==> src/rtl/mac_layer_engine.sv <==
// Systolic MAC chain: N_MACS lanes with per-lane weights. The operand enters
// slot 0 and moves one lane per cycle. LOAD passes take an external stream.
// LAYER passes re-feed the previous results, clamped to W bits.
module mac_layer_engine #(
    parameter int W      = 8,
    parameter int ACC_W  = 16,
    parameter int N_MACS = 4,
    parameter int K_MAX  = 16,
    parameter int SAT    = 1,
    localparam int LEN_W = $clog2(K_MAX + 1)
) (
    input  logic                    clk,
    input  logic                    rst,
    input  logic                    start,
    input  logic                    mode,
    input  logic [LEN_W-1:0]        len,
    input  logic                    clear_all,
    input  logic [W-1:0]            a_in,
    input  logic                    a_valid,
    output logic                    a_ready,
    input  logic [N_MACS*W-1:0]     w_in,
    output logic                    busy,
    output logic                    done,
    output logic [N_MACS*ACC_W-1:0] acc_out,
    output logic [N_MACS-1:0]       valid_out
);
    localparam int CNT_W = $clog2(K_MAX + N_MACS + 1);

    typedef enum logic [1:0] {S_IDLE = 2'd0, S_FEED = 2'd1, S_DRAIN = 2'd2} state_t;

    state_t                  state_reg;
    logic                    mode_reg;
    logic [LEN_W-1:0]        len_reg;
    logic [CNT_W-1:0]        cnt_reg;
    logic                    a_ready_reg, busy_reg, done_reg;

    logic signed [W-1:0]     w_reg  [N_MACS];
    logic signed [W-1:0]     h_reg  [N_MACS];
    logic signed [W-1:0]     h_next [N_MACS];
    logic signed [W-1:0]     op_reg [N_MACS];
    logic signed [W-1:0]     op_in  [N_MACS];
    logic [N_MACS-1:0]       vld_reg, first_reg, last_reg, valid_reg;
    logic [N_MACS-1:0]       vld_in, first_in, last_in;
    logic signed [ACC_W-1:0] acc_reg [N_MACS];

    logic                    start_acc, feed_fire, feed_first, feed_last;
    logic signed [W-1:0]     feed_op;

    // Two's-complement overflow shows up as disagreeing top bits of the wide sum
    function automatic logic [ACC_W-1:0] sat_acc(input logic [ACC_W:0] s);
        if (SAT != 0 && s[ACC_W] != s[ACC_W-1])
            return s[ACC_W] ? {1'b1, {(ACC_W-1){1'b0}}} : {1'b0, {(ACC_W-1){1'b1}}};
        return s[ACC_W-1:0];
    endfunction

    // Clamp an accumulator to the operand range for layer chaining
    function automatic logic [W-1:0] clamp_w(input logic [ACC_W-1:0] a);
        logic [ACC_W-W:0] top;
        top = a[ACC_W-1:W-1];
        if (&top || ~|top)
            return a[W-1:0];
        return a[ACC_W-1] ? {1'b1, {(W-1){1'b0}}} : {1'b0, {(W-1){1'b1}}};
    endfunction

    // A start is taken only from IDLE, and clear_all overrides it
    assign start_acc = start && !clear_all && (state_reg == S_IDLE);

    // Operand source and first/last tagging for the sample entering slot 0
    always_comb begin
        feed_fire  = (state_reg == S_FEED) && (mode_reg || (a_valid && a_ready_reg));
        feed_op    = mode_reg ? h_reg[0] : $signed(a_in);
        feed_first = (cnt_reg == '0);
        feed_last  = ((cnt_reg + CNT_W'(1)) ==
                      (mode_reg ? CNT_W'(N_MACS) : CNT_W'(len_reg)));
    end

    // Pass control: IDLE -> FEED -> DRAIN -> IDLE, done on final lane result
    always_ff @(posedge clk or posedge rst) begin
        if (rst) begin
            state_reg   <= S_IDLE;
            mode_reg    <= 1'b0;
            len_reg     <= '0;
            cnt_reg     <= '0;
            a_ready_reg <= 1'b0;
            busy_reg    <= 1'b0;
            done_reg    <= 1'b0;
        end else if (clear_all) begin
            state_reg   <= S_IDLE;
            cnt_reg     <= '0;
            a_ready_reg <= 1'b0;
            busy_reg    <= 1'b0;
            done_reg    <= 1'b0;
        end else begin
            done_reg <= 1'b0;
            case (state_reg)
                S_IDLE: begin
                    if (start_acc) begin
                        mode_reg <= mode;
                        len_reg  <= len;
                        cnt_reg  <= '0;
                        if (!mode && len == '0) begin
                            done_reg <= 1'b1;
                        end else begin
                            state_reg   <= S_FEED;
                            busy_reg    <= 1'b1;
                            a_ready_reg <= !mode;
                        end
                    end
                end
                S_FEED: begin
                    if (feed_fire) begin
                        cnt_reg <= cnt_reg + CNT_W'(1);
                        if (feed_last) begin
                            state_reg   <= S_DRAIN;
                            a_ready_reg <= 1'b0;
                        end
                    end
                end
                S_DRAIN: begin
                    if (vld_reg[N_MACS-1] && last_reg[N_MACS-1]) begin
                        done_reg  <= 1'b1;
                        state_reg <= S_IDLE;
                        busy_reg  <= 1'b0;
                    end
                end
                default: state_reg <= S_IDLE;
            endcase
        end
    end

    genvar gi;
    generate
        for (gi = 0; gi < N_MACS; gi++) begin : gen_lane
            logic signed [2*W-1:0] prod;
            logic [ACC_W:0]        sum;

            if (gi == 0) begin : g_head
                assign op_in[gi]    = feed_op;
                assign vld_in[gi]   = feed_fire;
                assign first_in[gi] = feed_first;
                assign last_in[gi]  = feed_last;
            end else begin : g_body
                assign op_in[gi]    = op_reg[gi-1];
                assign vld_in[gi]   = vld_reg[gi-1];
                assign first_in[gi] = first_reg[gi-1];
                assign last_in[gi]  = last_reg[gi-1];
            end

            if (gi == N_MACS - 1) begin : g_htail
                assign h_next[gi] = '0;
            end else begin : g_hbody
                assign h_next[gi] = h_reg[gi+1];
            end

            assign prod = op_reg[gi] * w_reg[gi];
            // The first product of a pass replaces the old result
            assign sum  = (first_reg[gi] ? {(ACC_W+1){1'b0}} : {acc_reg[gi][ACC_W-1], acc_reg[gi]})
                        + {{(ACC_W+1-2*W){prod[2*W-1]}}, prod};

            // Weight latch at start; layer snapshot then shift toward slot 0
            always_ff @(posedge clk or posedge rst) begin
                if (rst) begin
                    w_reg[gi] <= '0;
                    h_reg[gi] <= '0;
                end else if (clear_all) begin
                    h_reg[gi] <= '0;
                end else if (start_acc) begin
                    w_reg[gi] <= w_in[gi*W +: W];
                    h_reg[gi] <= clamp_w(acc_reg[gi]);
                end else if (feed_fire && mode_reg) begin
                    h_reg[gi] <= h_next[gi];
                end
            end

            // Operand pipe slot: advances every cycle with its tag bits
            always_ff @(posedge clk or posedge rst) begin
                if (rst) begin
                    op_reg[gi]    <= '0;
                    vld_reg[gi]   <= 1'b0;
                    first_reg[gi] <= 1'b0;
                    last_reg[gi]  <= 1'b0;
                end else if (clear_all) begin
                    op_reg[gi]    <= '0;
                    vld_reg[gi]   <= 1'b0;
                    first_reg[gi] <= 1'b0;
                    last_reg[gi]  <= 1'b0;
                end else begin
                    op_reg[gi]    <= op_in[gi];
                    vld_reg[gi]   <= vld_in[gi];
                    first_reg[gi] <= first_in[gi];
                    last_reg[gi]  <= last_in[gi];
                end
            end

            // Lane accumulator; valid pulses when the tagged last product lands
            always_ff @(posedge clk or posedge rst) begin
                if (rst) begin
                    acc_reg[gi]   <= '0;
                    valid_reg[gi] <= 1'b0;
                end else if (clear_all) begin
                    acc_reg[gi]   <= '0;
                    valid_reg[gi] <= 1'b0;
                end else begin
                    valid_reg[gi] <= vld_reg[gi] && last_reg[gi];
                    if (vld_reg[gi])
                        acc_reg[gi] <= sat_acc(sum);
                end
            end

            assign acc_out[gi*ACC_W +: ACC_W] = acc_reg[gi];
        end
    endgenerate

    assign valid_out = valid_reg;
    assign a_ready   = a_ready_reg;
    assign busy      = busy_reg;
    assign done      = done_reg;
endmodule

==> config.mk <==
export PLATFORM = ihp-sg13g2
export DESIGN_NAME = mac_layer_engine
export DESIGN_NICKNAME = d
export VERILOG_FILES = /design/src/rtl/mac_layer_engine.sv
export SDC_FILE = /design/constraint.sdc
export NUM_CORES = 1
export LEC_CHECK = 0
export ABC_AREA = 0
export CAP_MARGIN = 20
export CORE_ASPECT_RATIO = 1.75
export CORE_MARGIN = 24
export CORE_UTILIZATION = 60
export DETAILED_ROUTE_END_ITERATION = 10
export DONT_BUFFER_PORTS = 1
export HOLD_SLACK_MARGIN = 0.15
export PLACE_DENSITY = 0.76
export SYNTH_ARGS = -nofsm -noshare
export SYNTH_HDL_FRONTEND = slang
export SYNTH_SLANG_ARGS = --single-unit
==> constraint.sdc <==
create_clock -name clk -period 4.4 [get_ports clk]
set_input_delay 0.22 -clock clk [delete_from_list [all_inputs] [get_ports clk]]
set_output_delay 0.22 -clock clk [all_outputs]
set_load 0.01 [all_outputs]
==> ihp-sg13g2_excerpts/config.mk <==
# From ihp-sg13g2/config.mk (excerpt)
# A value set with ?= is a default, which the design's own settings replace.
export DONT_USE_CELLS += \
sg13g2_lgcp_1 \
sg13g2_sighold \
sg13g2_slgcp_1 \
sg13g2_dfrbp_2
export CORE_MARGIN ?= 17.5
export PLACE_DENSITY ?= 0.65
export MIN_ROUTING_LAYER    ?= Metal2
export MAX_ROUTING_LAYER    ?= Metal5
==> ihp-sg13g2_excerpts/tech.lef <==
# From ihp-sg13g2/lef/sg13g2_tech.lef (excerpt)
LAYER Metal1
  TYPE ROUTING ;
  DIRECTION HORIZONTAL ;
  PITCH 0.42 ;
  WIDTH 0.16 ;
END Metal1
LAYER Metal2
  TYPE ROUTING ;
  DIRECTION VERTICAL ;
  PITCH 0.48 ;
  WIDTH 0.20 ;
END Metal2
LAYER Metal3
  TYPE ROUTING ;
  DIRECTION HORIZONTAL ;
  PITCH 0.42 ;
  WIDTH 0.20 ;
END Metal3
LAYER Metal4
  TYPE ROUTING ;
  DIRECTION VERTICAL ;
  PITCH 0.48 ;
  WIDTH 0.20 ;
END Metal4
LAYER Metal5
  TYPE ROUTING ;
  DIRECTION HORIZONTAL ;
  PITCH 0.42 ;
  WIDTH 0.20 ;
END Metal5
# From ihp-sg13g2/lef/sg13g2_stdcell.lef (excerpt)
SITE CoreSite
  CLASS CORE ;
  SIZE 0.48 BY 3.78 ;
END CoreSite
==> ihp-sg13g2_excerpts/setRC.tcl <==
# From ihp-sg13g2/setRC.tcl (excerpt)
# Resistance in kohm and capacitance in pF, per um of wire. Final timing uses extracted values instead.
set_layer_rc -layer Metal2 -resistance 2.53519E-03 -capacitance 1.69121E-04
set_layer_rc -layer Metal3 -resistance 1.54329E-03 -capacitance 1.82832E-04
set_layer_rc -layer Metal4 -resistance 6.31424E-04 -capacitance 1.66454E-04
set_layer_rc -layer Metal5 -resistance 6.84051E-04 -capacitance 8.57431E-05
set_wire_rc -signal -resistance 2.07259E-03 -capacitance 1.73072E-04
set_wire_rc -clock -resistance 2.48603E-03 -capacitance 1.44812E-04
==> ihp-sg13g2_excerpts/cells.lib <==
/* An excerpt, not the whole library; the values are those that the flow read. It holds, for a
   selection of cell families, the type with the most total area after synthesis. Some cells of the
   worst setup path after layout are included. Some of that path's arcs have their delay table, with
   only the index points near the path's slews and loads. Of an arc's conditions, only those that
   set its delay on the path are kept. The other tables are samples, cut to their first index
   points. Other cells, attributes and tables are omitted. */
/* ihp-sg13g2/lib/sg13g2_stdcell_typ_1p20V_25C.lib */
library (sg13g2_stdcell_typ_1p20V_25C) {
  delay_model : table_lookup;
  capacitive_load_unit (1,pf);
  leakage_power_unit : "1pW";
  time_unit : "1ns";
  voltage_unit : "1V";
  nom_temperature : 25;
  nom_voltage : 1.2;
  operating_conditions (sg13g2_stdcell_typ_1p20V_25C) {
    process : 1;
    temperature : 25;
    voltage : 1.2;
  }
  lu_table_template (TIMING_DELAY_7x7ds1) {
    variable_1 : input_net_transition;
    variable_2 : total_output_net_capacitance;
  }
  power_lut_template (passive_POWER_7x1ds1) {
    variable_1 : input_transition_time;
  }
  cell (sg13g2_a21oi_1) {
    area : 9.072;
    cell_leakage_power : 114.477;
    pin (Y) {
      direction : "output";
      function : "!((A1*A2)+B1)";
    }
    pin (A1) {
      direction : "input";
      capacitance : 0.00301392;
    }
    pin (A2) {
      direction : "input";
      capacitance : 0.00304949;
    }
    pin (B1) {
      direction : "input";
      capacitance : 0.00287829;
    }
  }
  cell (sg13g2_a21oi_2) {
    area : 14.5152;
    pin (Y) {
      direction : "output";
      function : "!((A1*A2)+B1)";
      timing () {
        related_pin : "A2";
        timing_sense : negative_unate;
        timing_type : combinational;
        cell_rise (TIMING_DELAY_7x7ds1) {
          index_1 ("0.0186, 0.0966");
          index_2 ("0.001, 0.0468");
          values ( \
            "0.0509954, 0.185723", \
            "0.0785486, 0.218856" \
          );
        }
      }
    }
    pin (A1) {
      direction : "input";
      capacitance : 0.00581304;
    }
    pin (A2) {
      direction : "input";
      capacitance : 0.00608028;
    }
    pin (B1) {
      direction : "input";
      capacitance : 0.00564011;
    }
  }
  cell (sg13g2_dfrbpq_1) {
    area : 48.9888;
    cell_leakage_power : 510.516;
    pin (Q) {
      direction : "output";
      function : "IQ";
      timing () {
        related_pin : "CLK";
        timing_sense : non_unate;
        timing_type : rising_edge;
        cell_rise (TIMING_DELAY_7x7ds1) {
          index_1 ("0.0186, 0.0966");
          index_2 ("0.0234, 0.039");
          values ( \
            "0.221556, 0.264872", \
            "0.259702, 0.303134" \
          );
        }
      }
    }
    pin (CLK) {
      direction : "input";
      capacitance : 0.00276968;
      internal_power () {
        rise_power (passive_POWER_7x1ds1) {
          index_1 ("0.0186, 0.0966");
          values ( \
            "0.0110468, 0.0106605" \
          );
        }
      }
    }
    pin (D) {
      direction : "input";
      capacitance : 0.00141962;
    }
    pin (RESET_B) {
      direction : "input";
      capacitance : 0.00508666;
    }
    ff (IQ,IQN) {
      clear : "RESET_B'";
      clocked_on : "CLK";
      next_state : "D";
    }
  }
  cell (sg13g2_nand2_1) {
    area : 7.2576;
    cell_leakage_power : 81.2456;
    pin (Y) {
      direction : "output";
      function : "!(A*B)";
    }
    pin (A) {
      direction : "input";
      capacitance : 0.00288593;
    }
    pin (B) {
      direction : "input";
      capacitance : 0.00297812;
    }
  }
  cell (sg13g2_nor2_1) {
    area : 7.2576;
    pin (Y) {
      direction : "output";
      function : "!(A+B)";
      timing () {
        related_pin : "A";
        timing_sense : negative_unate;
        timing_type : combinational;
        cell_rise (TIMING_DELAY_7x7ds1) {
          index_1 ("0.0186, 0.0966, 0.174");
          index_2 ("0.001, 0.0234");
          values ( \
            "0.0419479, 0.172917", \
            "0.0656106, 0.20404", \
            "0.078468, 0.231196" \
          );
        }
      }
    }
    pin (A) {
      direction : "input";
      capacitance : 0.00304068;
    }
    pin (B) {
      direction : "input";
      capacitance : 0.00291906;
    }
  }
  cell (sg13g2_o21ai_1) {
    area : 9.072;
    cell_leakage_power : 126.64;
    pin (Y) {
      direction : "output";
      function : "!((A1+A2)*B1)";
      timing () {
        related_pin : "A1";
        timing_sense : negative_unate;
        timing_type : combinational;
        cell_fall (TIMING_DELAY_7x7ds1) {
          index_1 ("0.0186, 0.0966, 0.174");
          index_2 ("0.001, 0.0234, 0.039");
          values ( \
            "0.0463427, 0.141384, 0.206096", \
            "0.0732122, 0.176555, 0.241735", \
            "0.089886, 0.206298, 0.274053" \
          );
        }
      }
    }
    pin (A1) {
      direction : "input";
      capacitance : 0.00337155;
    }
    pin (A2) {
      direction : "input";
      capacitance : 0.0033406;
    }
    pin (B1) {
      direction : "input";
      capacitance : 0.00320963;
    }
  }
  cell (sg13g2_xnor2_1) {
    area : 14.5152;
    cell_leakage_power : 194.767;
    pin (Y) {
      direction : "output";
      function : "!(A^B)";
      timing () {
        related_pin : "B";
        timing_sense : positive_unate;
        timing_type : combinational;
        when : "A";
        cell_rise (TIMING_DELAY_7x7ds1) {
          index_1 ("0.174, 0.3294, 0.6408");
          index_2 ("0.001, 0.0234, 0.039");
          values ( \
            "0.121679, 0.190904, 0.234317", \
            "0.151833, 0.223555, 0.266759", \
            "0.193827, 0.272249, 0.315637" \
          );
        }
      }
    }
    pin (A) {
      direction : "input";
      capacitance : 0.00562179;
    }
    pin (B) {
      direction : "input";
      capacitance : 0.00508831;
    }
  }
}
# After elaboration in Yosys (flattened, before gate mapping)
# Index checks and enable logic that the tools add are counted.
totals:
  reg_bits: 192
  in_bits: 51
  output_inout_bits: 71
  word_cells: 227
op_classes:
  addsub: 5
  mul: 4
  eq_ne: 12
  muxes: 121
  bitwise: 1
  n_reduce_logical: 45
ops:
  columns: ["cell", "n"]
  rows:
  - ["$mux W16", 20]
  - ["$mux W8", 29]
  - ["$add A17 B17 Y17", 4]
  - ["$mux W17", 4]
  - ["$mul A8 B8 Y16", 4]
  - ["$mux W1", 53]
  - ["$reduce_and A9 Y1", 4]
  - ["$reduce_or A9 Y1", 4]
  - ["$mux W5", 4]
  - ["$ne A3 B3 Y1 const B", 5]
  - ["$mux W2", 6]
  - ["$logic_and A1 B1 Y1", 10]
  - ["$logic_not A5 Y1", 2]
  - ["$pmux W5 S2", 1]
  - ["$reduce_and A5 Y1", 2]
  - ["$reduce_bool A3 Y1", 3]
  - ["$reduce_bool A2 Y1", 4]
  - ["$logic_not A1 Y1", 6]
  - ["$pmux W1 S2", 3]
  - ["$pmux W2 S3", 1]
  - ["$reduce_and A3 Y1", 2]
  - ["$add A5 B1 Y5 const B", 1]
  - ["$eq A5 B5 Y1", 1]
  - ["$logic_or A1 B1 Y1", 5]
  - ["other kinds (7)", 10]

# Depth between registers and ports, before layout
depth:
  word_depth: 9
  ltp_mapped: 35
  ltp_nobuf: 24

# Worst setup path before layout
# No wires, ideal clock.
synth_timing:
  kind: "register to register"
  startpoint: "register op_reg, in the netlist op_in[2]"
  endpoint: "register acc_reg, in the netlist acc_out[43]"
  setup_ns: 0.128
  arrival_time_ns: 3.498
  required_time_ns: 4.272
  slack_ns: 0.775
  path_stages_with_launch: 32
  n_path_buf: 7
  period_less_slack_ns: 3.625
  cell_sequence: "dfrbpq_1 > buf_16 > nand4_1 > o21ai_1 > buf_2 > xnor2_1 > xnor2_1 > xor2_1 > xnor2_1 > xnor2_1 > buf_2 > a221oi_1 > buf_2 > nor4_2 > and2_1 > or4_1 > a221oi_1 > buf_1 > nand2_2 > mux2_1 > nand4_1 > nand2b_1 > and4_2 > o21ai_1 > a22oi_1 > a21o_2 > nor4_2 > and2_1 > buf_8 > buf_16 > a21oi_2 > o21ai_1"
synth_between:
  elab_chain_cells: 9
  elab_cells_between_ends: 11
  cone_classes: "add/sub (1); mul (1); eq/ne (1); mux (8)"
synth_lines:
  columns: ["item", "line_no", "rtl"]
  rows:
  - ["start: declaration", "40", "logic signed [W-1:0] op_reg [N_MACS];"]
  - ["start signal: indexed assignment", "188", "op_reg[gi] <= op_in[gi];"]
  - ["$mul A8 B8 Y16 *", "155", "assign prod = op_reg[gi] * w_reg[gi];"]
  - ["$add A17 B17 Y17 *", "158", "+ {{(ACC_W+1-2*W){prod[2*W-1]}}, prod};"]
  - ["$ne A1 B1 Y1", "51", "if (SAT != 0 && s[ACC_W] != s[ACC_W-1])"]
  - ["$mux W1", "51", null]
  - ["$mux W1", "205", "if (vld_reg[gi])"]
  - ["$mux W1", "200", "end else if (clear_all) begin"]
  - ["$mux W16 *", "53", "return s[ACC_W-1:0];"]
  - ["$mux W16 *", "205", null]
  - ["$mux W16 *", "200", null]
  - ["end signal: indexed assignment", "206", "acc_reg[gi] <= sat_acc(sum);"]
  - ["end: declaration", "44", "logic signed [ACC_W-1:0] acc_reg [N_MACS];"]
# Mark *: on every way between the ends. The rest lies on a longest branch, timed or not. The select of a mux whose other input is x is not followed.
# A chain may end at the register's enable or synchronous reset.

# Final worst setup path
layout_timing:
  startpoint: "register w_reg[25] in the netlist's numbering"
  endpoint: "register acc_reg, in the netlist acc_out[9]"
layout_between:
  elab_chain_cells: 9
  elab_cells_between_ends: 11
  cone_classes: "add/sub (1); mul (1); eq/ne (1); mux (8)"
layout_lines:
  columns: ["item", "line_no", "rtl"]
  rows:
  - ["start: declaration", "37", "logic signed [W-1:0] w_reg [N_MACS];"]
  - ["start signal: indexed assignment", "168", "w_reg[gi] <= w_in[gi*W +: W];"]
  - ["$mul A8 B8 Y16 *", "155", null]
  - ["$add A17 B17 Y17 *", "158", null]
  - ["$ne A1 B1 Y1", "51", null]
  - ["$mux W1", "51", null]
  - ["$mux W1", "205", null]
  - ["$mux W1", "200", null]
  - ["$mux W16 *", "53", null]
  - ["$mux W16 *", "205", null]
  - ["$mux W16 *", "200", null]
# Marked as above.

# The excerpt's cells in the synthesized netlist
synth_cells_by_type:
  columns: ["cell", "n", "area_um2"]
  rows:
  - ["dfrbpq_1", 192, 9405.8]
  - ["xnor2_1", 397, 5762.5]
  - ["o21ai_1", 414, 3755.8]
  - ["nand2_1", 509, 3694.1]
  - ["a21oi_1", 333, 3021.0]
  - ["nor2_1", 305, 2213.6]
  - ["a21oi_2", 28, 406.4]
  - ["types not in the excerpt (35)", 1781, 18975.3]
  - ["all cells", 3959, 47234.6]

# Cell delays on the worst setup path of the routed design
# Extracted parasitics: loads include the wires, and delays are computed at the effective capacitance, not at the whole load.
layout_path_start:
  kind: "register to register"
  launch_clock_arrival_ns: 0.2959
layout_path_arcs:
  columns: ["cell", "arc", "edges", "wire_delay_in_ns", "in_slew_ns", "fanout", "output_load_pF", "cell_delay_ns"]
  rows:
  - ["dfrbpq_1", "CLK->Q", "rise->rise", 0.0000, 0.0218, 6, 0.0299, 0.2408]
  - ["buf_1", "A->X", "rise->rise", 0.0010, 0.1271, 7, 0.0327, 0.1835]
  - ["nand2_1", "B->Y", "rise->fall", 0.0004, 0.1393, 1, 0.0072, 0.0990]
  - ["xor2_1", "A->X", "fall->rise", 0.0000, 0.0750, 6, 0.0273, 0.2367]
  - ["xnor2_1", "B->Y", "rise->rise", 0.0004, 0.2456, 1, 0.0071, 0.1546]
  - ["xnor2_1", "A->Y", "rise->rise", 0.0001, 0.1190, 3, 0.0173, 0.1883]
  - ["nand2_1", "A->Y", "rise->fall", 0.0003, 0.1820, 1, 0.0066, 0.1011]
  - ["a21oi_1", "A2->Y", "fall->rise", 0.0001, 0.0744, 3, 0.0176, 0.1747]
  - ["xor2_1", "A->X", "rise->rise", 0.0003, 0.1685, 3, 0.0138, 0.2076]
  - ["a221oi_1", "A1->Y", "rise->fall", 0.0001, 0.1460, 4, 0.0180, 0.1904]
  - ["o21ai_1", "A1->Y", "fall->rise", 0.0002, 0.1694, 3, 0.0128, 0.2023]
  - ["and4_1", "C->X", "rise->rise", 0.0001, 0.1651, 1, 0.0049, 0.1977]
  - ["(+3 left out)", null, null, null, null, null, null, null]
  - ["nor3_2", "B->Y", "fall->rise", 0.0003, 0.0698, 3, 0.0127, 0.1340]
  - ["o21ai_1", "A1->Y", "rise->fall", 0.0001, 0.1289, 1, 0.0065, 0.1071]
  - ["a21oi_2", "A2->Y", "fall->rise", 0.0000, 0.0764, 3, 0.0173, 0.1208]
  - ["a21oi_2", "B1->Y", "rise->fall", 0.0002, 0.0992, 2, 0.0078, 0.0518]
  - ["o21ai_1", "A2->Y", "fall->rise", 0.0000, 0.0679, 3, 0.0133, 0.1659]
  - ["and2_1", "A->X", "rise->rise", 0.0002, 0.1635, 4, 0.0168, 0.1663]
  - ["nand2_1", "B->Y", "rise->fall", 0.0001, 0.0809, 3, 0.0145, 0.1166]
  - ["and2_2", "A->X", "fall->fall", 0.0002, 0.0978, 2, 0.0090, 0.1196]
  - ["o21ai_1", "A1->Y", "fall->rise", 0.0000, 0.0306, 2, 0.0109, 0.1410]
  - ["buf_1", "A->X", "rise->rise", 0.0001, 0.1402, 6, 0.0273, 0.1719]
  - ["a21oi_1", "B1->Y", "rise->fall", 0.0006, 0.1177, 1, 0.0072, 0.0703]
  - ["nor2_1", "A->Y", "fall->rise", 0.0001, 0.0751, 1, 0.0036, 0.0751]
layout_path_end:
  arrival_time_ns: 4.2998
  required_time_ns: 4.5712
  slack_ns: 0.2713

==> results.sh <==
export IMPL_outcome="finished with violations"
export IMPL_violations="max-fanout violations"
export IMPL_drv_cap=0
export IMPL_syn_area_um2=47240
export IMPL_clockBufferDepth=3
export IMPL_power_leakage_nw=2053
export IMPL_coreArea_um2=77610
export IMPL_path_max_fanout=7
export IMPL_cp_required_ps=4570
export IMPL_cp_start_kind="flop"
export IMPL_synthCells=3959
export IMPL_ys_ff_latch=192
export IMPL_setup_viol=0
export IMPL_fin_crit_sh_pct=93.83
export IMPL_yosysSeqAreaShare_pct=19.91
export IMPL_cts_root_buffer="buf_16"
export IMPL_vias=26050
export IMPL_area_growth_pct=1.970
export IMPL_hold_viol=0
export IMPL_antenna_found_initial=0
export IMPL_wirelength_um=98150
export IMPL_worstMarginPinSlew_ps=841.7
export IMPL_largest_reg_flops=64
export IMPL_first_pass_iters=5
export IMPL_h_tree_depth=5
export IMPL_n_antenna_cell=0
export IMPL_power_total_mw=13.44
export IMPL_tns_ps=0
export IMPL_max_freq_mhz=242.2
export IMPL_worstHoldPathType="input pin to flop"
export IMPL_fillCellCount=4421
export IMPL_die_h_um=419.2
export IMPL_drc=0
export IMPL_grt_pass1_wl_um=152300
export IMPL_tapcell_inserted=0
export IMPL_floorplan_die_width_um=260.1
export IMPL_drt_initial_drc_count=1928
export IMPL_cellPowerDensity_nw_per_um2=279.0
export IMPL_ys_types=42
export IMPL_cts_tree="done"
export IMPL_worstPathArrival_ps=4300
export IMPL_pin_count=122
export IMPL_drt_vias_per_instance=6.570
export IMPL_post_route_min_period_ps=4129
export IMPL_relSlewSlack_pct=66.43
export IMPL_drv_fanout=1
export IMPL_fin_nets=4017
export IMPL_ys_warn_count=1
export IMPL_routabilityCongestion=0.5255
export IMPL_grt_pass1_vias=22970
export IMPL_cts_buffers=49
export IMPL_port_buffers=0
export IMPL_ir_drop_uv=5725
export IMPL_synthFlopType="dfrbpq_1"
export IMPL_rows=97
export IMPL_drive_gt1_share_pct=4.516
export IMPL_synth_nets=4010
export IMPL_worst_setup_path_type="flop to flop"
export IMPL_clk_pin_slew_ps=20
export IMPL_drv_slew=0
export IMPL_utilization_pct=62.06
export IMPL_place_hpwl_um=77500
export IMPL_grt_usage_pct=11.47
export IMPL_clkSinkCount=192
export IMPL_grt_max_degree=47
export IMPL_fin_skew_ps=7.822
export IMPL_dieArea_um2=109000
export IMPL_ant_nets=0
export IMPL_initial_core_util_pct=60.86
export IMPL_clk_latency_ps=300
export IMPL_layout_common_cells="508 x nand2_1, 414 x o21ai_1, 397 x xnor2_1, 331 x a21oi_1, 330 x buf_1"
export IMPL_cp_end_kind="flop"
export IMPL_syn_area_per_cell_um2=11.93
export IMPL_overflow=0
export IMPL_wire_per_inst_um=24.76
export IMPL_final_common_cell="nand2_1"
[kinds of logic (layout without fill, tap and decap cells)]
kind of cell    Yosys count  count (layout)  synth area share (%)
simple gates           1574            1574                 28.50
compound gates          998             998                 21.09
buf+inv                 627             632                 12.64
xor+xnor                516             516                 15.86
flops                   192             192                 19.91
mux                      52              52                 2.001
[path summary, 6_finish.rpt]
| path | depth (start not counted) | startpoint | end | slack (ps) |
|---|---|---|---|---|
| setup / recovery | 26 | w_reg[25] | acc_out[9] | 270 |
| setup reg to reg | 26 | w_reg[25] | acc_out[9] | 270 |
| hold reg to reg | 1 | last_in[3] | last_reg[3] | 270 |
| hold / removal | 3 | clear_all | h_next[19] | 160 |
| min in group asynchronous | 1 | rst | w_reg[25] | 200 |
| max in group asynchronous | 6 | rst | acc_out[54] | 2970 |
[through the flow]
stage,hold slack (ps),instance area [um2],worst slack [ps],cells
2_1_floorplan,254.7,47240,715.1,3959
3_3_place_gp,264.5,44230,188.1,3767
3_5_place_dp,262.9,44230,19.30,3767
4_1_cts,150.4,47330,18.63,3870
5_1_grt,156.1,48170,-32.89,3964
6_report,161.4,48170,271.3,3964
[cell type report]
type / instances / area [um2] / share of cell area, %
Multi-Input combinational cell: 3140 / 31930 / 66.28
Sequential cell: 192 / 9409 / 19.53
Timing Repair Buffer: 441 / 3830 / 7.952
Clock buffer: 49 / 2223 / 4.614
Inverter: 142 / 778.4 / 1.616
[where the power goes]
| group | total (mW) | internal, mW | switching [mW] |
|---|---|---|---|
| Sequential | 3.33 | 2.93 | 0.393 |
| Combinational | 7.84 | 3.21 | 4.63 |
| Clock | 2.27 | 1.61 | 0.655 |
[critical path, cell delays in order, from the launching register on]
cell and delay [ps]:
dfrbpq_1 240, buf_1 180, nand2_1 100, xor2_1 240
xnor2_1 150, xnor2_1 190, nand2_1 100, a21oi_1 170
xor2_1 210, a221oi_1 190, o21ai_1 200, and4_1 200
a21oi_1 130, a221oi_1 150, nor4_2 110, nor3_2 130
o21ai_1 110, a21oi_2 120, a21oi_2 50, o21ai_1 170
and2_1 170, nand2_1 120, and2_2 120, o21ai_1 140
buf_1 170, a21oi_1 70, nor2_1 80
[cell usage after synthesis (2+ instances only)]
library cell  number  area (um2)
nor2b_1          106       961.6
nor4_1            24       261.3
inv_2              2       14.52
mux2_1            51       925.3
o21ai_1          414        3756
nor3_1            71       644.1
or2_1             86       780.2
buf_16             9       408.2
xnor2_1          397        5763
nand3b_1          26       330.2
a22oi_1           87       943.8
nor3_2             5       81.65
nand2b_1          86       780.2
a21oi_2           28       406.4
inv_1            140       762.0
and4_1            14       203.2
nand2_1          509        3694
buf_2             93       843.7
nand4_1           46       500.8
and2_1           117        1061
nor2b_2            2       25.40
nor4_2             5       108.9
or3_1             18       228.6
buf_4             70        1016
buf_8             40       943.5
nand3_1          101       916.3
a221oi_1          58       841.9
a21oi_1          333        3021
a21o_1            77       978.0
or4_1              9       130.6
dfrbpq_1         192        9406
nor2_1           305        2214
nand2_2            9       97.98
xor2_1           119        1727
and3_1            29       368.3
buf_1            273        1981
nor2_2             3       32.66
[per-layer routing]
metal   vias to the layer above  GRT usage, %  routed length (um)
Metal1                    13250             -                   -
Metal2                    11710         32.41               53790
Metal3                     1084         14.96               36860
Metal4                        6        0.4274                7466
Metal5                        -             0                  24
[what timing repair did]
item / in CTS / in global routing
endpoints found under the hold margin: 88 / 0
setup buffers: 0 / 85
setup endpoints to repair: 0 / 61
hold buffers: 54 / 0
resized for setup: 0 / 40
Power figures use the tool's default switching activity.
